**config.mk**
```make
export PLATFORM = ihp-sg13g2
export DESIGN_NAME = design_switch_sequencer
export DESIGN_NICKNAME = d
export VERILOG_FILES = /design/src/rtl/design_switch_sequencer.sv
export SDC_FILE = /design/constraint.sdc
export NUM_CORES = 1
export LEC_CHECK = 0
export BUFFER_PORTS_ARGS = -buffer_cell sg13g2_buf_2
export CAP_MARGIN = 20
export CORE_MARGIN = 18
export CORE_UTILIZATION = 28
export CTS_BUF_LIST = sg13g2_buf_4 sg13g2_buf_8
export DETAILED_ROUTE_END_ITERATION = 6
export PLACE_DENSITY = 0.56
export SLEW_MARGIN = 15
export SYNTH_ARGS = -nofsm -noshare
export SYNTH_HDL_FRONTEND = slang
export SYNTH_SLANG_ARGS = --single-unit
export TNS_END_PERCENT = 20
```
**constraint.sdc**
```tcl
create_clock -name clk -period 4.6 [get_ports clk]
set_input_delay 0.92 -clock clk [delete_from_list [all_inputs] [get_ports clk]]
set_output_delay 0.92 -clock clk [all_outputs]
set_load 0.02 [all_outputs]
```
**src/rtl/design_switch_sequencer.sv**
```systemverilog
// design_switch_sequencer: controlled handover of the active student design.
// Drains the Wishbone bus, isolates shared outputs and reset-pulses the new design.
//
// Ports:
//   clk, rst          - clock, synchronous active-high reset
//   design_select     - requested design (0 or > NUM_PROJECTS means none)
//   wbs_cyc_i         - Wishbone cycle in progress
//   active_select     - design currently routed by the output mux (0 = none)
//   designs_cs        - active-low chip selects, [NUM_PROJECTS:1]
//   designs_n_rst     - active-low design resets, [NUM_PROJECTS:1]
//   isolate           - force shared outputs to their safe values
//   switch_busy       - handover in progress
//   drain_timeout     - one-cycle pulse when the bus drain wait expired

module design_switch_sequencer #(
    parameter int NUM_PROJECTS  = 13,
    parameter int RST_CYCLES    = 8,
    parameter int DRAIN_TIMEOUT = 256
) (
    input  logic                  clk,
    input  logic                  rst,
    input  logic [3:0]            design_select,
    input  logic                  wbs_cyc_i,
    output logic [3:0]            active_select,
    output logic [NUM_PROJECTS:1] designs_cs,
    output logic [NUM_PROJECTS:1] designs_n_rst,
    output logic                  isolate,
    output logic                  switch_busy,
    output logic                  drain_timeout
);

    localparam int CNT_MAX =
        (RST_CYCLES > DRAIN_TIMEOUT) ? RST_CYCLES : DRAIN_TIMEOUT;
    localparam int CW = $clog2(CNT_MAX + 1);

    localparam logic [CW-1:0] DRAIN_LAST = CW'(DRAIN_TIMEOUT);
    localparam logic [CW-1:0] HOLD_LAST  = CW'(RST_CYCLES - 1);
    localparam logic [4:0]    NP         = 5'(NUM_PROJECTS);

    typedef enum logic [2:0] {
        RUN,
        DRAIN,
        ISOLATE,
        RESET_HOLD,
        RELEASE
    } state_t;

    state_t                state_q;
    state_t                state_d;
    logic [3:0]            req_q;
    logic [3:0]            req_d;
    logic [3:0]            active_q;
    logic [3:0]            active_d;
    logic [3:0]            target_q;
    logic [3:0]            target_d;
    logic [CW-1:0]         cnt_q;
    logic [CW-1:0]         cnt_d;
    logic [NUM_PROJECTS:1] cs_q;
    logic [NUM_PROJECTS:1] cs_d;
    logic [NUM_PROJECTS:1] nrst_q;
    logic [NUM_PROJECTS:1] nrst_d;
    logic                  iso_q;
    logic                  iso_d;
    logic                  busy_q;
    logic                  busy_d;
    logic                  dto_q;
    logic                  dto_d;

    // slot that owns cs/n_rst in the next cycle, and whether it runs
    logic [3:0]            slot;
    logic                  slot_run;
    logic                  connected;

    // out-of-range requests collapse to "no design"
    always_comb begin
        req_d = design_select;
        if ({1'b0, design_select} > NP) begin
            req_d = 4'd0;
        end
    end

    always_comb begin
        state_d  = state_q;
        active_d = active_q;
        target_d = target_q;
        cnt_d    = '0;
        dto_d    = 1'b0;

        unique case (state_q)
            RUN: begin
                if (req_q != active_q) begin
                    target_d = req_q;
                    state_d  = DRAIN;
                end
            end
            DRAIN: begin
                if (!wbs_cyc_i || (active_q == 4'd0)) begin
                    state_d = ISOLATE;
                end else if (cnt_q == DRAIN_LAST) begin
                    state_d = ISOLATE;
                    dto_d   = 1'b1;
                end else begin
                    cnt_d = cnt_q + 1'b1;
                end
            end
            ISOLATE: begin
                active_d = target_q;
                if (target_q == 4'd0) begin
                    state_d = RUN;
                end else begin
                    state_d = RESET_HOLD;
                end
            end
            RESET_HOLD: begin
                if (cnt_q == HOLD_LAST) begin
                    state_d = RELEASE;
                end else begin
                    cnt_d = cnt_q + 1'b1;
                end
            end
            RELEASE: begin
                state_d = RUN;
            end
            default: begin
                state_d = RUN;
            end
        endcase
    end

    // outputs are decoded from the next state so they register with it
    always_comb begin
        slot      = 4'd0;
        slot_run  = 1'b1;
        connected = 1'b0;

        unique case (1'b1)
            (state_d == RUN) || (state_d == DRAIN): begin
                slot      = active_d;
                connected = (active_d != 4'd0);
            end
            (state_d == RESET_HOLD): begin
                slot     = target_d;
                slot_run = 1'b0;
            end
            (state_d == RELEASE): begin
                slot = target_d;
            end
            default: begin
                slot = 4'd0;
            end
        endcase

        iso_d  = !connected;
        busy_d = (state_d != RUN);

        cs_d   = '1;
        nrst_d = '0;
        for (int i = 1; i <= NUM_PROJECTS; i++) begin
            if (slot == 4'(i)) begin
                cs_d[i]   = 1'b0;
                nrst_d[i] = slot_run;
            end
        end
    end

    always_ff @(posedge clk) begin
        if (rst) begin
            state_q  <= RUN;
            req_q    <= 4'd0;
            active_q <= 4'd0;
            target_q <= 4'd0;
            cnt_q    <= '0;
            cs_q     <= '1;
            nrst_q   <= '0;
            iso_q    <= 1'b1;
            busy_q   <= 1'b0;
            dto_q    <= 1'b0;
        end else begin
            state_q  <= state_d;
            req_q    <= req_d;
            active_q <= active_d;
            target_q <= target_d;
            cnt_q    <= cnt_d;
            cs_q     <= cs_d;
            nrst_q   <= nrst_d;
            iso_q    <= iso_d;
            busy_q   <= busy_d;
            dto_q    <= dto_d;
        end
    end

    assign active_select = active_q;
    assign designs_cs    = cs_q;
    assign designs_n_rst = nrst_q;
    assign isolate       = iso_q;
    assign switch_busy   = busy_q;
    assign drain_timeout = dto_q;

endmodule

```
==> impl_metrics.yaml, run 1 <==
global_route:
  grt_max_degree: 9
  grt_overflow_total: 0
  grt.metal3_usage_pct: 6.34
  antenna_found_initial: 0
  grt_pass1_vias: 1848
  use_metal4_pct: 0
  use_metal2_pct: 10.5
  grt.busiest_layer: "Metal2"
  grt_usage_pct: 4.08
  grt_pass1_wl_um: 11900
power:
  power_frac_comb_pct: 7.2
  p_sw_uw: 143
  pwr-share-clk_pct: 20.1
  leakage_nw: 666
  swShare_pct: 16.7
  power.density_nw_per_um2: 161
  seqPwrFrac_pct: 72.7
  internal_power_uw: 712
  vdd_drop_max_mv: 1.22
setup_path:
  crit_chain: "buf_2 > inv_1 > nor4_1 > a221oi_1 > o21ai_1 > buf_1 > nand2_1 > nor3_1"
  timing_worst_setup_path_type: "in2reg"
  slowest_delay_ns: 0.28
  critPathCaptureType: "flop"
  worstPathArrival_ns: 2.14
  start_kind: "input pin"
  cp_max_fo: 8
  cp_top_family: "compound AO/OA/AOI/OAI gates"
  crit_buf_inv: 3
  slowest_stage: "o21ai_1"
  worst_ep_required_time_ns: 4.70
status:
  status: "finished clean"
die:
  die_area_um2: 26500
  rows: 33
  tapCellCount: 0
  die_w_um: 163
  boundaryPins: 40
  core_area_um2: 15700
  dieHeight_um: 163
  initial_core_util_pct: 28.6
yosys:
  synth_cell_types: 37
  synth.most_common_cell: "dfrbpq_1"
  synthTopCellsByArea: "dfrbpq_1 58%, nor2_1 3.9%, nand2_1 3.1%, o21ai_1 2.6%, nor4_1 2.4%"
  synthTopCellsByCount: "53 x dfrbpq_1, 24 x nor2_1, 19 x nand2_1, 13 x o21ai_1"
  synth-seq-cells: 53
  yosys_warnings: 1
  syn_area_um2: 4500
  synth.largest_area_cell: "dfrbpq_1"
  synth_area_per_cell_um2: 18.7
  yosysTopAreaCellShare_pct: 57.7
  seq_area_frac_synth_pct: 57.7
  ys.flop_type: "dfrbpq_1"
  postSynthCellCount: 241
finish:
  drive_gt1_share_pct: 17.2
  layoutNonFillerInstCount: 344
  n_antenna_cell: 0
  syn2layout_area_growth_pct: 17.9
  nets: 350
cts:
  clkLatencyLatePin_ns: 0.24
  numClockSinks: 53
  post_cts_resized: 0
  cts-root-buf: "buf_4"
  clkSlewWorstSetupHoldPaths_ns: 0.05
  cts_hold_buffers: 0
  cts_tree: "done"
  post-cts-setup-buffer-count: 0
  cts_inserted_buffers: 9
  cts_buffer_depth: 2
  h-tree-depth: 3
place:
  finalWeightedCongestion: 0.451
  dp_hpwl_um: 6070
  dpl_worst_slack_ns: 2.36
  port_buffers: 39
  placed_cells: 332
sta:
  relSlewSlack_pct: 86.3
  fin_worst_skew_ns: 0.00711
  final_hold_viol_count: 0
  fmax_mhz: 491
  finalSetupViolCount: 0
  drv_fanout: 0
  finalSetupTns_ns: 0
  fin_crit_ns: 2.04
  worst_slack_ns: 2.56
  finalCritPeriodShare_pct: 44.2
  rsz0062_at_grt: "no"
  worst_pin_slew_ns: 0.343
  slew_viol_final: 0
detailed_routing:
  drc_errors: 0
  routed_via_density: 5.40
  ant_nets: 0
  drt_pass1_iterations: 4
  vias: 1856
  avgRoutedWirePerCell_um: 22.5
  wirelength_um: 7740
  drtIter0Drc: 88
worst_hold_path:
  hold_class: "reg2reg"
job:
  cap_violations: 0
-- layout by cell type, fill, tap and decap left out, types with 5 or more instances in the layout --
cell and count:
nor2_1 24, buf_2 39, nand2b_1 6, a21oi_1 12, nor3_1 11, nand2_1 19
xnor2_1 5, buf_4 9, dfrbpq_1 53, inv_1 15, tiehi 53, buf_1 9
nor4_1 10, and2_1 10, nand3_1 10, xor2_1 6, o21ai_1 13
-- power groups by stage --
| stage | clock [mW] | sequential, mW | combinational (mW) |
|---|---|---|---|
| 6_report | 0.172 | 0.621 | 0.0619 |
| 5_1_grt | 0.195 | 0.621 | 0.0691 |
| 4_1_cts | 0.180 | 0.621 | 0.0608 |
| 3_5_place_dp | 0 | 0.630 | 0.0605 |
| 3_3_place_gp | 0 | 0.630 | 0.0604 |
| 2_1_floorplan | 0 | 0.629 | 0.0502 |
-- worst reg2reg max path, stage by stage, from the launching register on --
cell      delay, ns
dfrbpq_1       0.21
or4_1          0.24
or4_1          0.25
a221oi_1       0.32
o21ai_1        0.25
buf_1          0.18
nand2b_1       0.13
nor3_1         0.11
-- registers in the layout, indices dropped and copies added, names as in the netlist --
name,flops
req_q,4
switch_busy,1
target_q,4
designs_n_rst,13
designs_cs,13
active_select,4
cnt_q,9
state_q,3
drain_timeout,1
isolate,1
-- metrics by stage --
step	total power, mW	hold slack [ns]	cell area, um2	util (%)
final	0.855	0.323	5300	33.7
after floorplan	0.679	0.287	4870	-
after detailed placement	0.690	0.312	5150	32.7
after global routing	0.886	0.350	5300	33.7
after global placement	0.690	0.317	5150	32.7
after CTS	0.862	0.328	5300	33.7
-- logic make-up (layout without fill, tap and decap cells) --
logic type	Yosys count	in the layout	share of synthesized area [%]
XOR/XNOR	11	11	3.55
AND/OR/NAND/NOR	118	118	25.0
flip-flops	53	53	57.7
other	1	53	0.161
multiplexers	4	4	1.61
AO/OA/AOI/OAI	33	33	7.38
buffers and inverters	21	72	4.52
-- final timing paths --
check                       from                          end  slack (ns)  depth (start not counted)
max                    wbs_cyc_i  designs_n_rst[3]$_SDFF_PP0_        2.56                          8
min          cnt_q[0]$_SDFF_PP0_          cnt_q[0]$_SDFF_PP0_        0.32                          1
max reg2reg  cnt_q[5]$_SDFF_PP0_  designs_n_rst[6]$_SDFF_PP0_        2.77                          7
min reg2reg  cnt_q[0]$_SDFF_PP0_          cnt_q[0]$_SDFF_PP0_        0.32                          1
-- layer usage --
layer   wire length [um]  share of wire (%)
Metal5                 0                  0
Metal4               133                1.7
Metal3              3330                 43
Metal2              4270                 55
-- layout make-up --
cell class | instances | area, um2
Tie cell | 53 | 385
Multi-Input combinational cell | 166 | 1690
Clock inverter | 3 | 16.3
Fill cell | 1055 | 10400
Timing Repair Buffer | 48 | 419
Sequential cell | 53 | 2600
Clock buffer | 9 | 131
Inverter | 12 | 65.3
Power figures use the tool's default switching activity.
==> inputs of run 2 (changes only) <==
Settings changed: PLACE_DENSITY 0.56 to 0.58.
Clock period 4.6 ns to 1.8 ns, I/O delays scaled along.
==> run 2 against run 1 <==
Effect of this change:
- design area is 1.4% higher
- hold slack got worse by 0.045 ns
- clock power rose to 2.5 times the previous value
- critical path depth down 1
- non-clock buffer count is 10 higher
- first-iteration DRC count fell by 17%
- clock skew about the same
- combinational power grew to 2.6 times the previous value
- sequential share of layout area is 0.68 points lower
- largest cell class unchanged
- largest power group unchanged
==> impl_metrics.yaml, run 2 (synthesis gave the netlist of run 1 again) <==
setup_path:
  endpoint: "designs_n_rst[3]$_SDFF_PP0_"
  timing_worst_setup_path_type: "reg2reg"
  crit_path_frequent_cell: "nor4_1"
  reg2reg_setup_slack_ns: 0.13
  rr_startpoint: "active_select[1]$_SDFF_PP0_"
  path_depth: 7
  worst_ep_required_time_ns: 1.88
  worstPathArrival_ns: 1.75
  reg2reg_to: "designs_n_rst[3]$_SDFF_PP0_"
  crit_chain: "nor4_1 > nor4_1 > a221oi_1 > o21ai_1 > buf_1 > or3_1 > nor3_1"
  reg2reg_depth: 7
  crit_start: "active_select[1]$_SDFF_PP0_"
  crit_buf_inv: 1
  critPathCaptureType: "flop"
  cp_max_fo: 5
  slowest_delay_ns: 0.31
  slowest_stage: "nor4_1"
  cp_top_family: "simple AND/OR/NAND/NOR gates"
  start_kind: "flop"
job:
  cap_violations: 0
sta:
  finalCritPeriodShare_pct: 92.7
  rsz0062_at_grt: "yes"
  fin_crit_ns: 1.67
  relSlewSlack_pct: 85.8
  fmax_mhz: 599
  final_hold_viol_count: 0
  slew_viol_final: 0
  fin_worst_skew_ns: 0.00694
  finalSetupViolCount: 0
  finalSetupTns_ns: 0
  worst_pin_slew_ns: 0.356
  drv_fanout: 0
global_route:
  grt_overflow_total: 0
  grt_max_degree: 9
  grt_pass1_vias: 1931
  antenna_found_initial: 0
  grt_pass1_wl_um: 12100
  grt_usage_pct: 4.07
die:
  dieHeight_um: 163
  core_area_um2: 15700
  boundaryPins: 40
  die_w_um: 163
  tapCellCount: 0
  rows: 33
  die_area_um2: 26500
  initial_core_util_pct: 28.6
cts:
  post_cts_resized: 0
  cts_inserted_buffers: 9
  clkLatencyLatePin_ns: 0.23
  cts_tree: "done"
  clkSlewWorstSetupHoldPaths_ns: 0.05
  numClockSinks: 53
  h-tree-depth: 3
  cts-root-buf: "buf_4"
  cts_buffer_depth: 2
power:
  power.density_nw_per_um2: 406
  leakage_nw: 662
  power_mw: 2.18
  vdd_drop_max_mv: 3.14
finish:
  syn2layout_area_growth_pct: 19.6
  most-common-layout-cells: "53 x dfrbpq_1, 53 x tiehi, 40 x buf_2"
  n_antenna_cell: 0
  fin_util_pct: 34.1
  drive_gt1_share_pct: 16.9
  nets: 360
status:
  status: "finished clean"
detailed_routing:
  wl_metal4_um: 164
  wirelength_um: 7700
  routed_via_density: 5.33
  drt-metal2-wl_um: 4300
  avgRoutedWirePerCell_um: 21.7
  drc_errors: 0
  ant_nets: 0
  drt_pass1_iterations: 4
  vias: 1886
  metal3WireLength_um: 3230
  drtIter0Drc: 73
worst_hold_path:
  min_from: "design_select[0]"
  hold_class: "in2reg"
place:
  finalWeightedCongestion: 0.441
  dp_hpwl_um: 6230
  port_buffers: 39
[run 2: final cells by class]
type | instances | area [um2]
Multi-Input combinational cell | 166 | 1690
Tie cell | 53 | 385
Timing Repair Buffer | 58 | 494
Clock buffer | 9 | 131
Clock inverter | 3 | 16.3
Inverter | 12 | 65.3
Sequential cell | 53 | 2600
Fill cell | 1046 | 10400
[run 2: metrics by stage]
step	hold WS, ns	cell area [um2]	instances	setup WS [ns]
after CTS	0.268	5360	352	0.100
after global placement	0.313	5210	340	0.161
final	0.278	5380	354	0.131
after global routing	0.250	5380	354	-0.0366
after detailed placement	0.315	5210	340	0.0901
after floorplan	0.287	4870	293	0.268
[run 2: power by group]
part | switching [mW] | internal [mW] | total (mW)
Clock | 0.245 | 0.189 | 0.435
Sequential | 0.0128 | 1.57 | 1.59
Combinational | 0.105 | 0.0584 | 0.163
[run 2: repair_timing]
item,in CTS,in global routing
setup buffers,0,2
hold buffers,0,0
setup endpoints to repair,0,9
[run 2: worst register-to-register path, stage delays in order (launching register included)]
cell	delay, ns
dfrbpq_1	0.22
nor4_1	0.31
nor4_1	0.13
a221oi_1	0.29
o21ai_1	0.13
buf_1	0.12
or3_1	0.18
nor3_1	0.14
[run 2: worst min path at each step]
stage	depth (start not counted)	slack (ns)	to
after floorplan	1	0.29	cnt_q[0]$_SDFF_PP0_
after global placement	2	0.31	cnt_q[3]$_SDFF_PP0_
after detailed placement	1	0.32	cnt_q[0]$_SDFF_PP0_
after CTS	2	0.27	state_q[0]$_SDFF_PP0_
after global routing	2	0.25	req_q[0]$_SDFF_PP0_
final	2	0.28	req_q[0]$_SDFF_PP0_
[run 2: metal layers]
metal   global-route usage [%]  share of wire [%]
Metal2                    10.6                 56
Metal3                    6.15                 42
Metal4                  0.0862                2.1
Metal5                       0                  0
==> inputs of run 3 (changes only) <==
Settings changed: MAX_ROUTING_LAYER from default to Metal4.
==> run 3 against run 2 <==
Effect of this change:
- maximum frequency hardly changed
- core utilization did not move
- final cell count did not move
- register-to-register slack is essentially flat
- setup slack worse by 0.00086 ns
- die area unchanged
- sequential share of layout area is the same
- non-clock buffer count stayed put
- total power decreased by 0.11%
- clock skew barely moved
- clock power about the same
- largest power group unchanged
- highest routed layer unchanged
==> impl_metrics.yaml, run 3 (synthesis gave the netlist of run 1 again) <==
detailed_routing:
  routed_via_density: 5.35
  drc_errors: 0
  wirelength_um: 7720
  drt-metal2-wl_um: 4320
  drtIter0Drc: 84
  metal3WireLength_um: 3240
  drt_pass1_iterations: 4
  vias: 1894
  wl_metal4_um: 162
  ant_nets: 0
  avgRoutedWirePerCell_um: 21.8
cts:
  h-tree-depth: 3
  cts-root-buf: "buf_4"
  clkSlewWorstSetupHoldPaths_ns: 0.05
  cts_buffer_depth: 2
  numClockSinks: 53
  cts_inserted_buffers: 9
  cts_hold_buffers: 0
  clkLatencyLatePin_ns: 0.23
  cts_tree: "done"
sta:
  finalCritPeriodShare_pct: 92.8
  fmax_mhz: 599
  finalSetupViolCount: 0
  final_hold_viol_count: 0
  rsz0062_at_grt: "yes"
  slew_viol_final: 0
  worst_pin_slew_ns: 0.351
  fin_worst_skew_ns: 0.00718
  worst_slack_ns: 0.130
  relSlewSlack_pct: 86.0
  fin_crit_ns: 1.67
  drv_fanout: 0
power:
  power.density_nw_per_um2: 406
  vdd_drop_max_mv: 3.14
  power_mw: 2.18
  leakage_nw: 662
worst_hold_path:
  hold_class: "in2reg"
global_route:
  grt_usage_pct: 5.64
  grt_max_degree: 9
  grt_pass1_wl_um: 12100
  grt_overflow_total: 0
  grt_pass1_vias: 1940
  antenna_found_initial: 0
job:
  cap_violations: 0
finish:
  nets: 360
  n_antenna_cell: 0
  most-common-layout-cells: "53 x dfrbpq_1, 53 x tiehi, 40 x buf_2"
  drive_gt1_share_pct: 16.9
  syn2layout_area_growth_pct: 19.6
setup_path:
  reg2reg_setup_slack_ns: 0.13
  timing_worst_setup_path_type: "reg2reg"
  start_kind: "flop"
  worst_ep_required_time_ns: 1.88
  worstPathArrival_ns: 1.75
  cp_max_fo: 5
  critPathCaptureType: "flop"
place:
  dpl_worst_slack_ns: 0.0901
  port_buffers: 39
  finalWeightedCongestion: 0.541
  dp_hpwl_um: 6230
die:
  core_area_um2: 15700
  boundaryPins: 40
  tapCellCount: 0
  dieHeight_um: 163
  die_w_um: 163
  initial_core_util_pct: 28.6
  die_area_um2: 26500
  rows: 33
status:
  status: "finished clean"
==> run 3: cell counts in the layout (fill, tap and decap cells not counted) <==
Identical to the previous run, type by type.
==> run 3: stage by stage <==
stage	area (um2)	TNS [ns]	hold slack (ns)	instances	util (%)
2_1_floorplan	4870	0	0.287	293	-
3_3_place_gp	5210	0	0.313	340	33.1
3_5_place_dp	5210	0	0.315	340	33.1
4_1_cts	5360	0	0.268	352	34.0
5_1_grt	5380	-0.0687	0.248	354	34.1
6_report	5380	0	0.280	354	34.1
==> run 3: worst paths after layout <==
kind / startpoint / endpoint / cells after the start
max reg2reg: active_select[1]$_SDFF_PP0_ / designs_n_rst[3]$_SDFF_PP0_ / 7
min: design_select[0] / req_q[0]$_SDFF_PP0_ / 2
max: active_select[1]$_SDFF_PP0_ / designs_n_rst[3]$_SDFF_PP0_ / 7
min reg2reg: cnt_q[0]$_SDFF_PP0_ / cnt_q[0]$_SDFF_PP0_ / 1
==> run 3: cell type report <==
class                   count  area, um2
fillers                  1046      10400
clock buffers               9        131
flip-flops and latches     53       2600
repair buffers             58        494
inverters                  12       65.3
clock inverters             3       16.3
tie cells                  53        385
multi-input cells         166       1690
==> run 3: what timing repair did <==
action / 4_1_cts / 5_1_grt
setup endpoints to repair: 0 / 10
endpoints found under the hold margin: 0 / 0
resized for setup: 0 / 0
setup buffers: 0 / 2
==> run 3: per-layer routing <==
layer / GRT usage [%] / up-vias / share of wire [%]
Metal1: - / 1044 / -
Metal2: 10.3 / 825 / 56
Metal3: 6.30 / 25 / 42
Metal4: 0.0862 / 0 / 2.1
Metal5: - / - / 0
==> run 3: power breakdown <==
part	internal (mW)	switching (mW)	total (mW)
Combinational	0.0584	0.105	0.163
Sequential	1.57	0.0126	1.59
Clock	0.189	0.242	0.432
Total	1.82	0.360	2.18
==> run 3: worst max-delay path, cell delays in order (launching register included) <==
cell and delay [ns]:
dfrbpq_1 0.23, nor4_1 0.32, nor4_1 0.13, a221oi_1 0.28, o21ai_1 0.13, buf_1 0.12
or3_1 0.18, nor3_1 0.14
